The PDK used here is ASAP7 with modified .lib files: the timing, capacitance and power values were changed, while the .lef, .gds and wire RC files are unchanged. All results below are for the modified .lib, and differ from what the original PDK gives.

**config.mk**
```make
export PLATFORM = asap7
export DESIGN_NAME = memory_arbiter
export DESIGN_NICKNAME = d
export VERILOG_FILES = /design/src/rtl/arb_pkg.sv /design/src/rtl/memory_arbiter_rr_pick.sv /design/src/rtl/memory_arbiter.sv
export SDC_FILE = /design/constraint.sdc
export NUM_CORES = 1
export LEC_CHECK = 0
export BUFFER_PORTS_ARGS = -buffer_cell BUFx4_ASAP7_75t_R
export CAP_MARGIN = 30
export CORE_MARGIN = 1.5
export CORE_UTILIZATION = 45
export CORNER = WC
export CTS_BUF_LIST = BUFx2_ASAP7_75t_R
export DETAILED_ROUTE_END_ITERATION = 7
export PLACE_DENSITY_LB_ADDON = 0.05
export SLEW_MARGIN = 15
export SYNTH_ARGS = -nofsm -noshare
export SYNTH_HDL_FRONTEND = slang
export SYNTH_HIERARCHICAL = 1
export SYNTH_MINIMUM_KEEP_SIZE = 0
export SYNTH_SLANG_ARGS = --single-unit
export WC_NLDM_LIB_FILES = /design/modified/asap7sc7p5t_AO_RVT_SS_nldm_211120.lib /design/modified/asap7sc7p5t_INVBUF_RVT_SS_nldm_220122.lib /design/modified/asap7sc7p5t_OA_RVT_SS_nldm_211120.lib /design/modified/asap7sc7p5t_SIMPLE_RVT_SS_nldm_211120.lib /design/modified/asap7sc7p5t_SEQ_RVT_SS_nldm_220123.lib
```
**constraint.sdc**
```tcl
# times in ps, capacitances in fF
create_clock -name clk -period 936 [get_ports clk]
set_input_delay 93.6 -clock clk [delete_from_list [all_inputs] [get_ports clk]]
set_output_delay 93.6 -clock clk [all_outputs]
set_load 10 [all_outputs]
```
**src/rtl/arb_pkg.sv**
```systemverilog
// Shared definitions for the four-port round-robin memory arbiter:
// FSM encoding, port count and the symbolic requester numbers.
package arb_pkg;

    typedef enum logic [1:0] {
        IDLE   = 2'd0,
        ACCESS = 2'd1,
        WAIT   = 2'd2
    } state_t;

    localparam int NPORTS = 4;

    localparam logic [1:0] P_FETCH   = 2'd0;
    localparam logic [1:0] P_DATA    = 2'd1;
    localparam logic [1:0] P_RESERVE = 2'd2;
    localparam logic [1:0] P_SYS     = 2'd3;

endpackage

```
**src/rtl/memory_arbiter_rr_pick.sv**
```systemverilog
// Combinational round-robin picker: searches last+1, last+2, last+3, last
// (mod 4) and reports the first eligible port.
module rr_pick
    import arb_pkg::*;
(
    input  logic [NPORTS-1:0] eligible,
    input  logic [1:0]        last,
    output logic              valid,
    output logic [1:0]        winner
);

    logic [1:0] cand;

    // NOTE: every output of a combinational block gets a default first so no
    // path through the loop can leave it unassigned and infer a latch.
    always_comb begin
        valid  = 1'b0;
        winner = last;
        cand   = last;
        for (int i = 1; i <= NPORTS; i++) begin
            // 2-bit wrap gives the modulo-4 rotation for free; i=4 lands on last.
            cand = last + 2'(i);
            if (!valid && eligible[cand]) begin
                valid  = 1'b1;
                winner = cand;
            end
        end
    end

endmodule

```
**src/rtl/memory_arbiter.sv**
```systemverilog
// Serialises four requesters onto a single-port synchronous memory: one
// grant per three cycles, one-hot done pulse with read data.
module memory_arbiter
    import arb_pkg::*;
#(
    parameter int ADDR_W = 7,
    parameter int DATA_W = 8
) (
    input  logic                     clk,
    input  logic                     reset,
    input  logic [NPORTS-1:0]        req,
    input  logic [NPORTS-1:0]        we,
    input  logic [NPORTS*ADDR_W-1:0] addr,
    input  logic [NPORTS*DATA_W-1:0] wdata,
    output logic [NPORTS-1:0]        done,
    output logic [DATA_W-1:0]        rdata,
    output logic                     busy,
    output logic                     mem_en,
    output logic                     mem_we,
    output logic [ADDR_W-1:0]        mem_addr,
    output logic [DATA_W-1:0]        mem_wdata,
    input  logic [DATA_W-1:0]        mem_rdata
);

    state_t     state, state_next;
    logic [1:0] last, cur;
    logic [1:0] winner;
    logic       pick_valid;

    // A port still holding req in its done cycle must not win again at once.
    rr_pick u_pick (
        .eligible (req & ~done),
        .last     (last),
        .valid    (pick_valid),
        .winner   (winner)
    );

    // NOTE: sequential state is updated with non-blocking assignments so all
    // registers see the pre-edge values of each other, regardless of order.
    always_ff @(posedge clk) begin
        if (reset) state <= IDLE;
        else       state <= state_next;
    end

    always_comb begin
        state_next = state;
        unique case (state)
            IDLE:    if (pick_valid) state_next = ACCESS;
            ACCESS:  state_next = WAIT;
            WAIT:    state_next = IDLE;
            default: state_next = IDLE;
        endcase
    end

    always_ff @(posedge clk) begin
        if (reset) begin
            last      <= P_SYS;
            cur       <= P_FETCH;
            done      <= '0;
            rdata     <= '0;
            mem_en    <= 1'b0;
            mem_we    <= 1'b0;
            mem_addr  <= '0;
            mem_wdata <= '0;
        end else begin
            done <= '0;
            unique case (state)
                IDLE: begin
                    if (pick_valid) begin
                        mem_en    <= 1'b1;
                        mem_we    <= we[winner];
                        mem_addr  <= addr[winner*ADDR_W +: ADDR_W];
                        mem_wdata <= wdata[winner*DATA_W +: DATA_W];
                        cur       <= winner;
                    end
                end
                ACCESS: mem_en <= 1'b0;
                WAIT: begin
                    // mem_we still describes the access that just finished.
                    if (!mem_we) rdata <= mem_rdata;
                    done[cur] <= 1'b1;
                    last      <= cur;
                end
                default: ;
            endcase
        end
    end

    assign busy = (state != IDLE);

endmodule

```
**asap7_excerpts/config.mk**
```make
# Excerpt of asap7/config.mk
# The design's config.mk overrides what is set with ?=.
export DONT_USE_CELLS          = *x1p*_ASAP7* *xp*_ASAP7*
export DONT_USE_CELLS          += SDF* ICG*
export MIN_ROUTING_LAYER       ?= M2
export MIN_CLK_ROUTING_LAYER   ?= M4
export MAX_ROUTING_LAYER       ?= M7
```
**asap7_excerpts/tech.lef**
```lef
# Excerpt of asap7/lef/asap7_tech_1x_201209.lef
LAYER M2
  TYPE ROUTING ;
  DIRECTION HORIZONTAL ;
  WIDTH 0.018 ;
  PITCH 0.045 0.036 ;
END M2
LAYER M3
  TYPE ROUTING ;
  DIRECTION VERTICAL ;
  PITCH 0.036 ;
  WIDTH 0.018 ;
END M3
LAYER M4
  TYPE ROUTING ;
  DIRECTION HORIZONTAL ;
  PITCH 0.048 ;
  WIDTH 0.024 ;
END M4
LAYER M5
  TYPE ROUTING ;
  DIRECTION VERTICAL ;
  PITCH 0.048 ;
  WIDTH 0.024 ;
END M5
LAYER M6
  TYPE ROUTING ;
  DIRECTION HORIZONTAL ;
  PITCH 0.064 ;
  WIDTH 0.032 ;
END M6
LAYER M7
  TYPE ROUTING ;
  DIRECTION VERTICAL ;
  PITCH 0.064 ;
  WIDTH 0.032 ;
  TYPE ROUTING ;
  DIRECTION VERTICAL ;
END M7
# Excerpt of asap7/lef/asap7sc7p5t_28_R_1x_220121a.lef
SITE asap7sc7p5t
  CLASS CORE ;
  SIZE 0.054 BY 0.270 ;
END asap7sc7p5t
```
**asap7_excerpts/setRC.tcl**
```tcl
# Excerpt of asap7/setRC.tcl
# kohm/um and fF/um, for estimates until the routed wires are extracted.
set_layer_rc -layer M2 -resistance 4.62311E-02 -capacitance 1.84542E-01
set_layer_rc -layer M3 -resistance 3.63251E-02 -capacitance 1.53955E-01
set_layer_rc -layer M4 -resistance 2.03083E-02 -capacitance 1.89434E-01
set_layer_rc -layer M5 -resistance 1.93005E-02 -capacitance 1.71593E-01
set_layer_rc -layer M6 -resistance 1.18619E-02 -capacitance 1.76146E-01
set_layer_rc -layer M7 -resistance 1.25311E-02 -capacitance 1.47030E-01
set_wire_rc -signal -resistance 3.23151E-02 -capacitance 1.73323E-01
set_wire_rc -clock -resistance 5.13971E-02 -capacitance 1.44549E-01
```
**asap7_excerpts/modified/cells.lib**
```liberty
/* modified .lib: these are not the original PDK's values */
/* Excerpt of the modified library that the flow read. It holds, for a selection of cell families,
   the type with the most total area after synthesis of run 1. Some cells of the worst setup path
   after layout of run 1 are included. Some of that path's arcs have their delay table, with only
   the index points near the path's slews and loads. Of an arc's conditions, only those that set its
   delay on the path are kept. Further tables are examples, with their first few index points only.
   Units and nominal conditions, the same in each file, are given once. Other cells, attributes and
   tables are omitted. */
/* /design/modified/asap7sc7p5t_AO_RVT_SS_nldm_211120.lib (modified) */
library (asap7sc7p5t_AO_RVT_SS_nldm_211120) {
  delay_model : table_lookup;
  capacitive_load_unit (1,ff);
  leakage_power_unit : "1pW";
  time_unit : "1ps";
  voltage_unit : "1V";
  nom_voltage : 0.63;
  lu_table_template (delay_template_7x7_x1) {
    variable_1 : input_net_transition;
    variable_2 : total_output_net_capacitance;
  }
  power_lut_template (power_template_7x7_x1) {
    variable_1 : input_transition_time;
    variable_2 : total_output_net_capacitance;
  }
  cell (AO211x2_ASAP7_75t_R) {
    area : 0.23328;
    leakage_power () {
      value : 2388.1;
    }
    pin (Y) {
      direction : output;
      function : "(A1 * A2) + (B) + (C)";
      internal_power () {
        related_pin : "C";
        when : "(!A1 * !A2 * !B)";
        rise_power (power_template_7x7_x1) {
          index_1 ("5, 10, 20");
          index_2 ("1.44, 2.88, 5.76");
          values ( \
            "0.235757, 0.246536, 0.257735", \
            "0.227818, 0.23875, 0.249786", \
            "0.216659, 0.226689, 0.236701" \
          );
        }
      }
    }
    pin (A1) {
      direction : input;
      capacitance : 1.04599;
    }
    pin (A2) {
      direction : input;
      capacitance : 0.984533;
    }
    pin (B) {
      direction : input;
      capacitance : 0.952322;
    }
    pin (C) {
      direction : input;
      capacitance : 1.00158;
    }
  }
  cell (AO22x1_ASAP7_75t_R) {
    area : 0.13122;
    pin (Y) {
      direction : output;
      function : "(A1 * A2) + (B1 * B2)";
      timing () {
        related_pin : "A2";
        timing_sense : positive_unate;
        timing_type : combinational;
        when : "(A1 * !B1 * B2)";
        cell_fall (delay_template_7x7_x1) {
          index_1 ("20, 40");
          index_2 ("0.72, 1.44");
          values ( \
            "39.2969, 44.1453", \
            "43.8971, 48.7137" \
          );
        }
      }
    }
    pin (A1) {
      direction : input;
      capacitance : 0.430795;
    }
    pin (A2) {
      direction : input;
      capacitance : 0.472042;
    }
    pin (B1) {
      direction : input;
      capacitance : 0.458564;
    }
    pin (B2) {
      direction : input;
      capacitance : 0.490272;
    }
  }
  cell (AO32x2_ASAP7_75t_R) {
    area : 0.13122;
    pin (Y) {
      direction : output;
      function : "(A1 * A2 * A3) + (B1 * B2)";
      timing () {
        related_pin : "A3";
        timing_sense : positive_unate;
        timing_type : combinational;
        when : "(A1 * A2 * !B1 * !B2)";
        cell_rise (delay_template_7x7_x1) {
          index_1 ("10, 20, 40");
          index_2 ("1.44, 2.88");
          values ( \
            "40.1898, 46.4912", \
            "42.266, 48.5862", \
            "45.969, 52.2315" \
          );
        }
      }
    }
    pin (A1) {
      direction : input;
      capacitance : 0.586775;
    }
    pin (A2) {
      direction : input;
      capacitance : 0.475298;
    }
    pin (A3) {
      direction : input;
      capacitance : 0.533876;
    }
    pin (B1) {
      direction : input;
      capacitance : 0.517044;
    }
    pin (B2) {
      direction : input;
      capacitance : 0.462904;
    }
  }
}
/* /design/modified/asap7sc7p5t_INVBUF_RVT_SS_nldm_220122.lib (modified) */
library (asap7sc7p5t_INVBUF_RVT_SS_nldm_211120) {
  lu_table_template (delay_template_7x7_x1) {
    variable_1 : input_net_transition;
    variable_2 : total_output_net_capacitance;
  }
  cell (BUFx6f_ASAP7_75t_R) {
    area : 0.1458;
    leakage_power () {
      value : 6393.21;
    }
    pin (Y) {
      direction : output;
      function : "A";
      timing () {
        related_pin : "A";
        timing_sense : positive_unate;
        timing_type : combinational;
        cell_rise (delay_template_7x7_x1) {
          index_1 ("5, 10");
          index_2 ("2.88, 5.76");
          values ( \
            "18.8908, 22.3756", \
            "20.6406, 24.1847" \
          );
        }
      }
    }
    pin (A) {
      direction : input;
      capacitance : 1.23116;
    }
  }
  cell (INVx1_ASAP7_75t_R) {
    area : 0.04374;
    leakage_power () {
      value : 919.305;
    }
    pin (Y) {
      direction : output;
      function : "!A";
    }
    pin (A) {
      direction : input;
      capacitance : 0.769759;
    }
  }
  cell (INVx6_ASAP7_75t_R) {
    area : 0.11664;
    pin (Y) {
      direction : output;
      function : "!A";
      timing () {
        related_pin : "A";
        timing_sense : negative_unate;
        timing_type : combinational;
        cell_rise (delay_template_7x7_x1) {
          index_1 ("160, 320");
          index_2 ("23.04, 46.08, 92.16");
          values ( \
            "81.698, 117.981, 170.631", \
            "109.939, 159.685, 231.974" \
          );
        }
      }
    }
    pin (A) {
      direction : input;
      capacitance : 4.29844;
    }
  }
}
/* /design/modified/asap7sc7p5t_OA_RVT_SS_nldm_211120.lib (modified) */
library (asap7sc7p5t_OA_RVT_SS_nldm_211120) {
  lu_table_template (delay_template_7x7_x1) {
    variable_1 : input_net_transition;
    variable_2 : total_output_net_capacitance;
  }
  cell (OA211x2_ASAP7_75t_R) {
    area : 0.11664;
    leakage_power () {
      value : 1975.35;
    }
    pin (Y) {
      direction : output;
      function : "(A1 * B * C) + (A2 * B * C)";
      timing () {
        related_pin : "A1";
        timing_sense : positive_unate;
        timing_type : combinational;
        cell_rise (delay_template_7x7_x1) {
          index_1 ("5, 10");
          index_2 ("1.44, 2.88, 5.76");
          values ( \
            "34.0505, 39.9226, 49.7519", \
            "35.2993, 41.1569, 50.9981" \
          );
        }
      }
    }
    pin (A1) {
      direction : input;
      capacitance : 0.502295;
    }
    pin (A2) {
      direction : input;
      capacitance : 0.534357;
    }
    pin (B) {
      direction : input;
      capacitance : 0.405086;
    }
    pin (C) {
      direction : input;
      capacitance : 0.416423;
    }
  }
}
/* /design/modified/asap7sc7p5t_SIMPLE_RVT_SS_nldm_211120.lib (modified) */
library (asap7sc7p5t_SIMPLE_RVT_SS_nldm_211120) {
  lu_table_template (delay_template_7x7_x1) {
    variable_1 : input_net_transition;
    variable_2 : total_output_net_capacitance;
  }
  power_lut_template (power_template_7x7_x1) {
    variable_1 : input_transition_time;
    variable_2 : total_output_net_capacitance;
  }
  cell (AND2x2_ASAP7_75t_R) {
    area : 0.08748;
    leakage_power () {
      value : 2348.8;
    }
    pin (Y) {
      direction : output;
      function : "(A * B)";
      timing () {
        related_pin : "A";
        timing_sense : positive_unate;
        timing_type : combinational;
        cell_rise (delay_template_7x7_x1) {
          index_1 ("5, 10, 20");
          index_2 ("1.44, 2.88, 5.76");
          values ( \
            "19.2655, 23.1284, 29.9322", \
            "20.2363, 24.0974, 30.9059", \
            "22.0198, 25.8688, 32.6753" \
          );
        }
      }
      internal_power () {
        related_pin : "B";
        rise_power (power_template_7x7_x1) {
          index_1 ("5, 10, 20");
          index_2 ("1.44, 2.88");
          values ( \
            "0.276308, 0.288347", \
            "0.272928, 0.28417", \
            "0.265862, 0.276274" \
          );
        }
      }
    }
    pin (A) {
      direction : input;
      capacitance : 0.630969;
    }
    pin (B) {
      direction : input;
      capacitance : 0.691447;
    }
  }
  cell (NAND2x1_ASAP7_75t_R) {
    area : 0.08748;
    leakage_power () {
      value : 1162.69;
    }
    pin (Y) {
      direction : output;
      function : "(!A) + (!B)";
      timing () {
        related_pin : "A";
        timing_sense : negative_unate;
        timing_type : combinational;
        cell_rise (delay_template_7x7_x1) {
          index_1 ("5, 10, 20");
          index_2 ("0.72, 1.44");
          values ( \
            "12.2279, 16.1052", \
            "13.5711, 17.4817", \
            "16.461, 20.3478" \
          );
        }
      }
    }
    pin (A) {
      direction : input;
      capacitance : 1.27636;
    }
    pin (B) {
      direction : input;
      capacitance : 1.27573;
    }
  }
  cell (NOR2x2_ASAP7_75t_R) {
    area : 0.1458;
    leakage_power () {
      value : 2867.36;
    }
    pin (Y) {
      direction : output;
      function : "(!A * !B)";
      timing () {
        related_pin : "A";
        timing_sense : negative_unate;
        timing_type : combinational;
        cell_rise (delay_template_7x7_x1) {
          index_1 ("5, 10");
          index_2 ("1.44, 2.88");
          values ( \
            "9.945, 13.3095", \
            "11.1011, 14.489" \
          );
        }
      }
    }
    pin (A) {
      direction : input;
      capacitance : 1.77393;
    }
    pin (B) {
      direction : input;
      capacitance : 1.88868;
    }
  }
  cell (OR4x1_ASAP7_75t_R) {
    area : 0.10206;
    leakage_power () {
      value : 950.314;
    }
    pin (Y) {
      direction : output;
      function : "(A) + (B) + (C) + (D)";
      timing () {
        related_pin : "A";
        timing_sense : positive_unate;
        timing_type : combinational;
        cell_rise (delay_template_7x7_x1) {
          index_1 ("5, 10");
          index_2 ("0.72, 1.44");
          values ( \
            "11.2133, 14.0518", \
            "12.3033, 15.1424" \
          );
        }
      }
    }
    pin (A) {
      direction : input;
      capacitance : 0.653706;
    }
    pin (B) {
      direction : input;
      capacitance : 0.601658;
    }
    pin (C) {
      direction : input;
      capacitance : 0.596907;
    }
    pin (D) {
      direction : input;
      capacitance : 0.619436;
    }
  }
}
/* /design/modified/asap7sc7p5t_SEQ_RVT_SS_nldm_220123.lib (modified) */
library (asap7sc7p5t_SEQ_RVT_SS_nldm_220123) {
  lu_table_template (delay_template_7x7) {
    variable_1 : input_net_transition;
    variable_2 : total_output_net_capacitance;
  }
  power_lut_template (passive_power_template_7x1) {
    variable_1 : input_transition_time;
  }
  cell (DFFHQNx1_ASAP7_75t_R) {
    area : 0.2916;
    leakage_power () {
      value : 3998.26;
    }
    pin (QN) {
      direction : output;
      function : "IQN";
      timing () {
        related_pin : "CLK";
        timing_sense : non_unate;
        timing_type : rising_edge;
        cell_fall (delay_template_7x7) {
          index_1 ("20, 40, 80, 160");
          index_2 ("0.72, 1.44, 2.88");
          values ( \
            "44.625, 49.6073, 57.4562", \
            "48.724, 53.7039, 61.5546", \
            "55.1075, 60.0822, 67.9296", \
            "64.0338, 69.012, 76.881" \
          );
        }
      }
    }
    pin (CLK) {
      direction : input;
      capacitance : 0.464504;
      internal_power () {
        when : "(!D * !QN)";
        fall_power (passive_power_template_7x1) {
          index_1 ("5, 10, 20");
          values ( \
            "0.857474, 0.853478, 0.845694" \
          );
        }
      }
    }
    pin (D) {
      direction : input;
      capacitance : 0.545715;
    }
    ff (IQN,IQNN) {
      clocked_on : "CLK";
      next_state : "!D";
    }
  }
}
```
The following results are with the modified .lib, not the original.
# --- Use of the excerpt's cells after synthesis of run 1 ---
synth_cells_by_type:
  columns: ["lib_cell", "n", "area_um2"]
  rows:
  - ["DFFHQNx1", 35, 10.206]
  - ["AO211x2", 32, 7.465]
  - ["AND2x2", 37, 3.237]
  - ["INVx1", 41, 1.793]
  - ["BUFx6f", 10, 1.458]
  - ["OA211x2", 10, 1.166]
  - ["OR4x1", 9, 0.919]
  - ["AO32x2", 5, 0.656]
  - ["NAND2x1", 4, 0.350]
  - ["AO22x1", 2, 0.262]
  - ["NOR2x2", 1, 0.146]
  - ["INVx6", 1, 0.117]
  - ["types not in the excerpt (19)", 42, 4.651]
  - ["all cells", 229, 32.426]

# --- Slew, load and delay along the final worst setup path of run 1 ---
# Loads are pin plus wire capacitance. Wire resistance can move a delay away from a plain table lookup.
layout_path_start:
  path_kind: "register -> register"
  launch_clk_at_ps: 73.1
layout_path_arcs:
  columns: ["lib_cell", "arc", "edge_in_out", "input_wire_delay_ps", "input_slew_ps", "fanout", "output_load_fF", "cell_delay_ps"]
  rows:
  - ["DFFHQNx1", "CLK->QN", "rise->fall", 0.0, 51.6, 1, 0.86, 51.5]
  - ["INVx1", "A->Y", "fall->rise", 0.1, 19.1, 4, 3.86, 37.1]
  - ["INVx2", "A->Y", "rise->fall", 0.6, 64.9, 3, 1.79, 23.9]
  - ["AO22x1", "A2->Y", "fall->fall", 0.1, 25.6, 1, 0.63, 40.0]
  - ["AO32x1", "B1->Y", "fall->fall", 0.1, 15.8, 1, 0.72, 43.4]
  - ["AO21x2", "B->Y", "fall->fall", 0.0, 17.6, 34, 28.90, 103.6]
  - ["INVx6", "A->Y", "fall->rise", 6.0, 160.9, 32, 37.13, 101.8]
  - ["AO211x2", "A1->Y", "rise->rise", 6.0, 144.1, 1, 0.69, 71.0]
  - ["AO32x2", "A3->Y", "rise->rise", 0.1, 18.6, 1, 0.62, 38.4]
layout_path_end:
  arrival_ps: 596.7
  required_time_ps: 993.7
  slack_ps: 397.1

The following results are with the modified .lib, not the original.
==> impl_metrics.toml, run 1 <==
[detailed_routing]
post_drt_wl_per_cell_um = 1.86
route.m4.wl_um = 88
drt-m2-wl_um = 251
wl_um = 718
vias = 2376
initialDrtViolationCount = 48
first_pass_iters = 4
dr_wl_m3_um = 298
via_per_inst = 6.16
antenna_left = 0
drcViolationCount = 0

[power_and_ir_drop]
p_clk_share_pct = 11.5
peakVddDrop_mv = 0.905
internal_power_w = 0.000122
power_frac_seq_pct = 47.8
p_per_area_nw_per_um2 = 3860
comb_power_share_pct = 40.7
power_switching_w = 0.0000446
power_w = 0.000167
p_sw_share_pct = 26.7
p_leak_nw = 609

[timing]
worst_pin_slew_ps = 223
period_needed_ps = 539
max_freq_mhz = 1860
fin_crit_sh_pct = 57.6
rsz0062_at_grt = "no"
slew_headroom_pct = 30.3
fin_skew_ps = 8.42
fin_tns_setup_ps = 0
fin_hold_ws_ps = 65.7
maxSlewViolCount = 0
finalHoldViolations = 0
setup_viol = 0

[worst_setup_path]
critPathCaptureType = "register"
critical_path_arrival_ps = 597
start_kind = "register"
path_class = "reg -> reg"
required_ps = 994
crit_fanout = 34

[clock_network]
clk_pin_slew_worst_paths_ps = 52
ctsRootBufferMaster = "BUFx2"
cts_resized = 0
clkSinkCount = 35
clk_latency_ps = 73
cts_buffers = 5
cts_tree = "built"
hold_buffers = 0
cts_setup_buffers = 0
htree_levels = 2
ctsLongestPathBuffers = 2

[placement]
dpl.hpwl_um = 579
finalWeightedCongestion = 0.527
portBuffers = 107

[synth]
syn-num-nets = 307
avgSynthCellArea_um2 = 0.142
syn_area_um2 = 32.4
yosysWarnings = 33
yosysSeqAreaShare_pct = 31.5
ys_ff_latch = 35
synth_cell_type_count = 31
syn_inst = 229

[floorplanning]
ios = 108
coreArea_um2 = 68.2
rows = 30
initial_core_util_pct = 47.5
die_x_um = 11.5
die_h_um = 11.5
dieArea_um2 = 132

[outcome]
status = "finished, final reports clean"

[global_route]
grt_pass1_wl_um = 1150
track_usage_pct = 6.61
grt_pass1_vias = 2436
grt_max_degree = 35
grt_overflow_total = 0

[layout]
nets = 403
antenna_cells = 0
area_growth_pct = 33.5
drive_gt1_share_pct = 63.8

[run]
drv_cap = 0

[worst_hold_path]
hold_path.class = "reg -> reg"
Yosys cell counts, drive strengths merged:
cell type,n,area share [%]
AND4,3,0.94
NOR2,2,0.72
DFFHQN,35,31
OR3,2,0.54
INV,45,6.6
AO221,2,0.94
NAND3,1,0.90
OA21,1,0.31
OR5,1,0.36
AO21,5,1.4
AO211,32,23
NAND2,4,1.1
AND2,37,10
OA211,10,3.6
OR4,9,2.8
AND3,2,0.54
OA22,1,0.45
BUF,18,7.2
AO32,17,6.3
AO22,2,0.81
per-stage QoR:
step | instance area (µm²) | utilization (%) | worst slack [ps] | cells
2_1_floorplan | 32.4 | - | 506 | 229
3_3_place_gp | 42.8 | 62.7 | 357 | 378
3_5_place_dp | 42.8 | 62.7 | 352 | 378
4_1_cts | 43.3 | 63.5 | 397 | 386
5_1_grt | 43.3 | 63.5 | 375 | 386
6_report | 43.3 | 63.5 | 397 | 386
critical path, cell delays in order (launching register included):
cell and delay (ps):
DFFHQNx1 52, INVx1 37, INVx2 24, AO22x1 40, AO32x1 43, AO21x2 104
INVx6 102, AO211x2 71, AO32x2 38
power groups by stage:
stage	Sequential (W)	Clock [W]	Combinational, W
finish	0.0000798	0.0000192	0.0000680
global route	0.0000800	0.0000206	0.0000701
CTS	0.0000798	0.0000195	0.0000685
detailed placement	0.0000827	0	0.0000684
global placement	0.0000827	0	0.0000682
floorplan	0.0000817	0	0.0000552
final timing paths:
check	from	end	slack [ps]	cells after the start
setup / recovery	last[0]$_SDFFE_PP1P_	mem_addr[6]$_SDFFE_PP0P_	397	8
hold / removal	cur[0]$_SDFFE_PP0P_	done[2]$_SDFF_PP0_	66	1
setup reg to reg	last[0]$_SDFFE_PP1P_	mem_addr[6]$_SDFFE_PP0P_	397	8
hold reg to reg	cur[0]$_SDFFE_PP0P_	done[2]$_SDFF_PP0_	66	1
per-layer routing:
| metal | vias up | track usage (%) | part of all wire [%] |
|---|---|---|---|
| M5 | 0 | 4.81 | 11 |
| M6 | 0 | 0 | 0 |
| M1 | 999 | - | - |
| M4 | 59 | 4.42 | 12 |
| M3 | 159 | 12.1 | 42 |
| M2 | 1159 | 11.6 | 35 |
| M7 | - | 0 | 0 |
final cells by class:
class                           instances  area (µm²)
Clock buffer                            5       0.365
Clock inverter                          3       0.175
Sequential cell                        35        10.2
Multi-Input combinational cell        131        17.8
Tap cell                               60        1.75
Timing Repair Buffer                  107        10.9
Inverter                               45        2.13
Fill cell                             389        24.9
placed cells by master, fill, tap and decap left out, types with 2 or more instances in the layout:
| master | synthesis | final |
|---|---|---|
| AND2x2 | 37 | 37 |
| AND3x1 | 2 | 2 |
| AND4x1 | 3 | 3 |
| AO211x2 | 32 | 32 |
| AO21x1 | 4 | 4 |
| AO22x1 | 2 | 2 |
| AO32x1 | 12 | 12 |
| AO32x2 | 5 | 5 |
| BUFx2 | 2 | 5 |
| BUFx4 | 0 | 107 |
| DFFHQNx1 | 35 | 35 |
| INVx1 | 41 | 42 |
| INVx2 | 2 | 3 |
| NAND2x1 | 4 | 4 |
| OA211x2 | 10 | 10 |
| OR3x1 | 2 | 2 |
| OR4x1 | 9 | 9 |
flip-flops by register name (all words and copies together), names as in the netlist:
signal and count:
mem_en 1, done 4, mem_wdata 8, rdata 8, mem_addr 7, cur 2
last 2, mem_we 1, state 2
cells by family after synthesis:
group / after synthesis / share of synthesized area [%]
AO/OA/AOI/OAI: 70 / 36.9
flip-flops: 35 / 31.5
AND/OR/NAND/NOR: 61 / 17.9
buffers and inverters: 63 / 13.8
(Power assumes the default switching activity.)
==> inputs of run 2 (changes only) <==
- clock period: 936 -> 470 ps (I/O delays scaled with it)
The following results are with the modified .lib, not the original.
==> impl_metrics.toml, run 2 (same netlist as run 1, synthesis figures left out) <==
[detailed_routing]
post_drt_wl_per_cell_um = 1.83
drcViolationCount = 0
drt-m2-wl_um = 254
dr_wl_m3_um = 292
vias = 2342
antenna_left = 0
initialDrtViolationCount = 57
wl_um = 709
first_pass_iters = 2
route.m4.wl_um = 87
highest-signal-layer = "M5"
via_per_inst = 6.04

[clock_network]
cts_resized = 0
hold_buffers = 0
clkSinkCount = 35
clk_pin_slew_worst_paths_ps = 55
cts_tree = "built"
clk_latency_ps = 75
ctsLongestPathBuffers = 2
htree_levels = 2
ctsRootBufferMaster = "BUFx2"
cts_buffers = 5
cts_setup_buffers = 0

[global_route]
grt_pass1_wl_um = 1150
grt_overflow_total = 0
grt_pass1_vias = 2353
grt_max_degree = 34
track_usage_pct = 6.67

[layout]
reg_top3 = "mem_wdata: 8 flops, rdata: 8 flops, mem_addr: 7 flops"
antenna_cells = 0
nets = 405
post-route-util_pct = 64.0
area_growth_pct = 34.6
instances_no_fill = 388
drive_gt1_share_pct = 64.3
final_cell_mix = "BUFx4 (107), INVx1 (41), AND2x2 (37)"
final_common_cell = "BUFx4"

[outcome]
status = "finished, final reports clean"

[worst_setup_path]
crit_fanout = 32
slowest_delay_ps = 64
critPathCaptureType = "register"
critical_path_arrival_ps = 497
cp_top_family = "compound AO/OA/AOI/OAI gates"
worst-path-buf-inv = 3
cpMaxStageDelayCell = "AO211x2"
path_class = "reg -> reg"
required_ps = 531
start_kind = "register"
crit_path_cell_trace = "INVx1, INVx2, AO22x1, AO32x1, AO21x2, INVx6, AO211x2, AO32x2"

[floorplanning]
ios = 108
die_x_um = 11.5
dieArea_um2 = 132
initial_core_util_pct = 47.5
rows = 30
die_h_um = 11.5
coreArea_um2 = 68.2

[power_and_ir_drop]
peakVddDrop_mv = 1.72
power_w = 0.000335
p_leak_nw = 618
p_per_area_nw_per_um2 = 7680

[timing]
rsz0062_at_grt = "no"
fin_crit_sh_pct = 92.7
slew_headroom_pct = 48.3
maxSlewViolCount = 0
finalHoldViolations = 0
max_freq_mhz = 2300
setup_viol = 0
period_needed_ps = 436
worst_pin_slew_ps = 165
worst_slack_ps = 34.4
fin_skew_ps = 7.96
fin_tns_setup_ps = 0

[worst_hold_path]
hold_path.class = "in -> reg"

[placement]
pre_cts_ws_ps = 42.5
placed_cells = 380
dpl.hpwl_um = 572
finalWeightedCongestion = 0.544
portBuffers = 107

[run]
drv_cap = 0
run 2: changes by cell type in the layout (fill, tap and decap cells not counted), sizes merged:
| cell | delta |
|---|---|
| BUF | +2 |
run 2: worst reg2reg max path, stage by stage (launching register included):
cell and delay, ps:
DFFHQNx1 52, INVx1 37, INVx2 24, AO22x1 40, AO32x1 44, AO21x2 54, INVx6 56, AO211x2 77
AO32x2 38
run 2: layout make-up:
cell class                      count  area (µm²)
Timing Repair Buffer              109        11.2
Sequential cell                    35        10.2
Fill cell                         373        24.6
Multi-Input combinational cell    131        17.8
Inverter                           45        2.13
Clock inverter                      3       0.219
Clock buffer                        5       0.365
Tap cell                           60        1.75
run 2: per-layer routing:
layer / GRT usage, % / up-vias
M3: 12.0 / 157
M2: 12.2 / 1122
M6: 0 / 0
M4: 4.27 / 60
M7: 0 / -
M5: 4.72 / 0
M1: - / 1003
run 2: stage by stage:
step | hold WS [ps] | instance area [µm²]
floorplan | 64.0 | 32.4
global placement | 68.2 | 43.1
detailed placement | 67.4 | 43.1
CTS | 15.3 | 43.6
global route | 12.3 | 43.6
finish | 17.7 | 43.6
run 2: path summary, 6_finish.rpt:
kind | startpoint | to | slack [ps] | cells past startpoint
hold reg to reg | cur[0]$_SDFFE_PP0P_ | done[0]$_SDFF_PP0_ | 61 | 1
setup / recovery | last[0]$_SDFFE_PP1P_ | mem_addr[5]$_SDFFE_PP0P_ | 34 | 8
setup reg to reg | last[0]$_SDFFE_PP1P_ | mem_addr[5]$_SDFFE_PP0P_ | 34 | 8
hold / removal | reset | done[3]$_SDFF_PP0_ | 18 | 3
run 2: report_power, final:
part           internal (W)   total, W  switching [W]  leakage (nW)
sequential         0.000153   0.000159     0.00000528           122
clock             0.0000142  0.0000409      0.0000266          9.46
combinational     0.0000761   0.000135      0.0000589           486
total              0.000244   0.000335      0.0000908           618
==> inputs of run 3 (changes only) <==
- CELL_PAD_IN_SITES_DETAIL_PLACEMENT: unset -> 1
- CELL_PAD_IN_SITES_GLOBAL_PLACEMENT: unset -> 2
- CORE_UTILIZATION: 45 -> 28
- GPL_TIMING_DRIVEN: unset -> 0
The following results are with the modified .lib, not the original.
==> impl_metrics.toml, run 3 (same netlist as run 1, synthesis figures left out) <==
[outcome]
status = "finished, final reports clean"

[worst_setup_path]
critical_path_arrival_ps = 495
worstRegToRegCells = 10
cp_top_family = "compound AO/OA/AOI/OAI gates"
slowest_delay_ps = 51
worst-path-buf-inv = 5
start_kind = "register"
ff2ff_setup_slack_ps = 33
critPathCaptureType = "register"
path_class = "reg -> reg"
crit_fanout = 10
cp-startpoint = "last[0]$_SDFFE_PP1P_"
cpMaxStageDelayCell = "DFFHQNx1"
worstSetupPathDepth = 10
crit-reg2reg-launch = "last[0]$_SDFFE_PP1P_"
crit_path_end = "mem_addr[5]$_SDFFE_PP0P_"
worstReg2RegEnd = "mem_addr[5]$_SDFFE_PP0P_"
required_ps = 528
crit_path_cell_trace = "INVx1, INVx2, AO22x1, AO32x1, AO21x2, BUFx12f, INVx6, BUFx4f, AO211x2, AO32x2"

[detailed_routing]
via_per_inst = 5.81
initialDrtViolationCount = 20
first_pass_iters = 2
vias = 2440
route.m4.wl_um = 91
post_drt_wl_per_cell_um = 2.09
dr_wl_m3_um = 376
wl_um = 877
drt-m2-wl_um = 324
drcViolationCount = 0
antenna_left = 0

[worst_hold_path]
min_delay_path_depth = 2
hold_path.class = "in -> reg"
min_from = "reset"

[placement]
placed_area_um2 = 45.5
placed_cells = 413
dpl.hpwl_um = 712
portBuffers = 106
finalWeightedCongestion = 0.498

[floorplanning]
ios = 108
die_x_um = 13.8
initial_core_util_pct = 28.7
rows = 39
coreArea_um2 = 113
die_h_um = 13.8
dieArea_um2 = 189

[layout]
final_area_um2 = 46.0
reg_top3 = "mem_wdata: 8 flops, rdata: 8 flops, mem_addr: 7 flops"
final_cell_mix = "BUFx4 (106), INVx1 (42), AND2x2 (37)"
drive_gt1_share_pct = 65.5
multi_input_area_um2 = 17.8
seq_area_um2 = 10.2
antenna_cells = 0
nets = 420
instances_no_fill = 420
n_fill_cell = 700
final_common_cell = "BUFx4"
area_growth_pct = 41.8

[timing]
worst_pin_slew_ps = 121
fin_skew_ps = 7.22
slew_headroom_pct = 62.1
rsz0062_at_grt = "no"
fin_tns_setup_ps = 0
period_needed_ps = 437
fin_crit_sh_pct = 93.0
finalHoldViolations = 0
max_freq_mhz = 2290
maxSlewViolCount = 0
setup_viol = 0

[clock_network]
clk_latency_ps = 73
clkSinkCount = 35
ctsRootBufferMaster = "BUFx2"
htree_levels = 2
hold_buffers = 0
cts_setup_buffers = 0
cts_buffers = 5
ctsLongestPathBuffers = 2
cts_tree = "built"
clk_pin_slew_worst_paths_ps = 50
cts_resized = 0

[power_and_ir_drop]
peakVddDrop_mv = 2.55
p_per_area_nw_per_um2 = 7460
p_leak_nw = 661

[run]
drv_cap = 0

[global_route]
grt_overflow_total = 0
grt_pass1_wl_um = 1370
track_usage_pct = 5.64
grt_max_degree = 11
grt_pass1_vias = 2596
run 3: where the power goes:
part           internal (W)  switching [W]  total [W]
Combinational     0.0000851      0.0000636   0.000149
Clock             0.0000127      0.0000241  0.0000368
Sequential         0.000153     0.00000348   0.000157
run 3: stage by stage:
stage                     power, W  worst slack, ps  utilization (%)  hold WS (ps)
final                     0.000343             32.8             40.6          14.4
after global routing      0.000352             15.4             40.6          8.54
after CTS                 0.000346             35.2             40.6          13.1
after detailed placement  0.000314             37.0             40.2          68.3
after global placement    0.000313             38.2             40.2          68.6
after floorplan           0.000272             71.2                -          64.0
run 3: worst min-delay path by stage:
| stage | endpoint | slack [ps] |
|---|---|---|
| floorplan | done[0]$_SDFF_PP0_ | 64 |
| global placement | done[1]$_SDFF_PP0_ | 69 |
| detailed placement | done[1]$_SDFF_PP0_ | 68 |
| CTS | done[3]$_SDFF_PP0_ | 13 |
| global route | last[0]$_SDFFE_PP1P_ | 9 |
| finish | last[0]$_SDFFE_PP1P_ | 14 |
run 3: layer usage:
metal  part of all wire [%]  track usage, %  up-vias
M1                        -               -     1032
M2                       37            10.9     1187
M3                       43            10.1      151
M4                       10            3.43       68
M5                      9.6            3.54        2
M6                        0               0        0
M7                        0               0        -
run 3: area by class of cell:
type                       instances  area share, %
buffer                            18           5.07
clock buffer                       5          0.793
clock inverter                     2          0.222
inverter                          45           4.63
multi-input combinational        131           38.6
sequential                        35           22.2
tap                               78           4.95
timing repair buffer             106           23.5
run 3: worst register-to-register path: cells and delay by family, from the launching register on:
kind	cells	stage delay [ps]
AO/OA/AOI/OAI	5	219
buffers and inverters	5	152
flip-flops	1	51
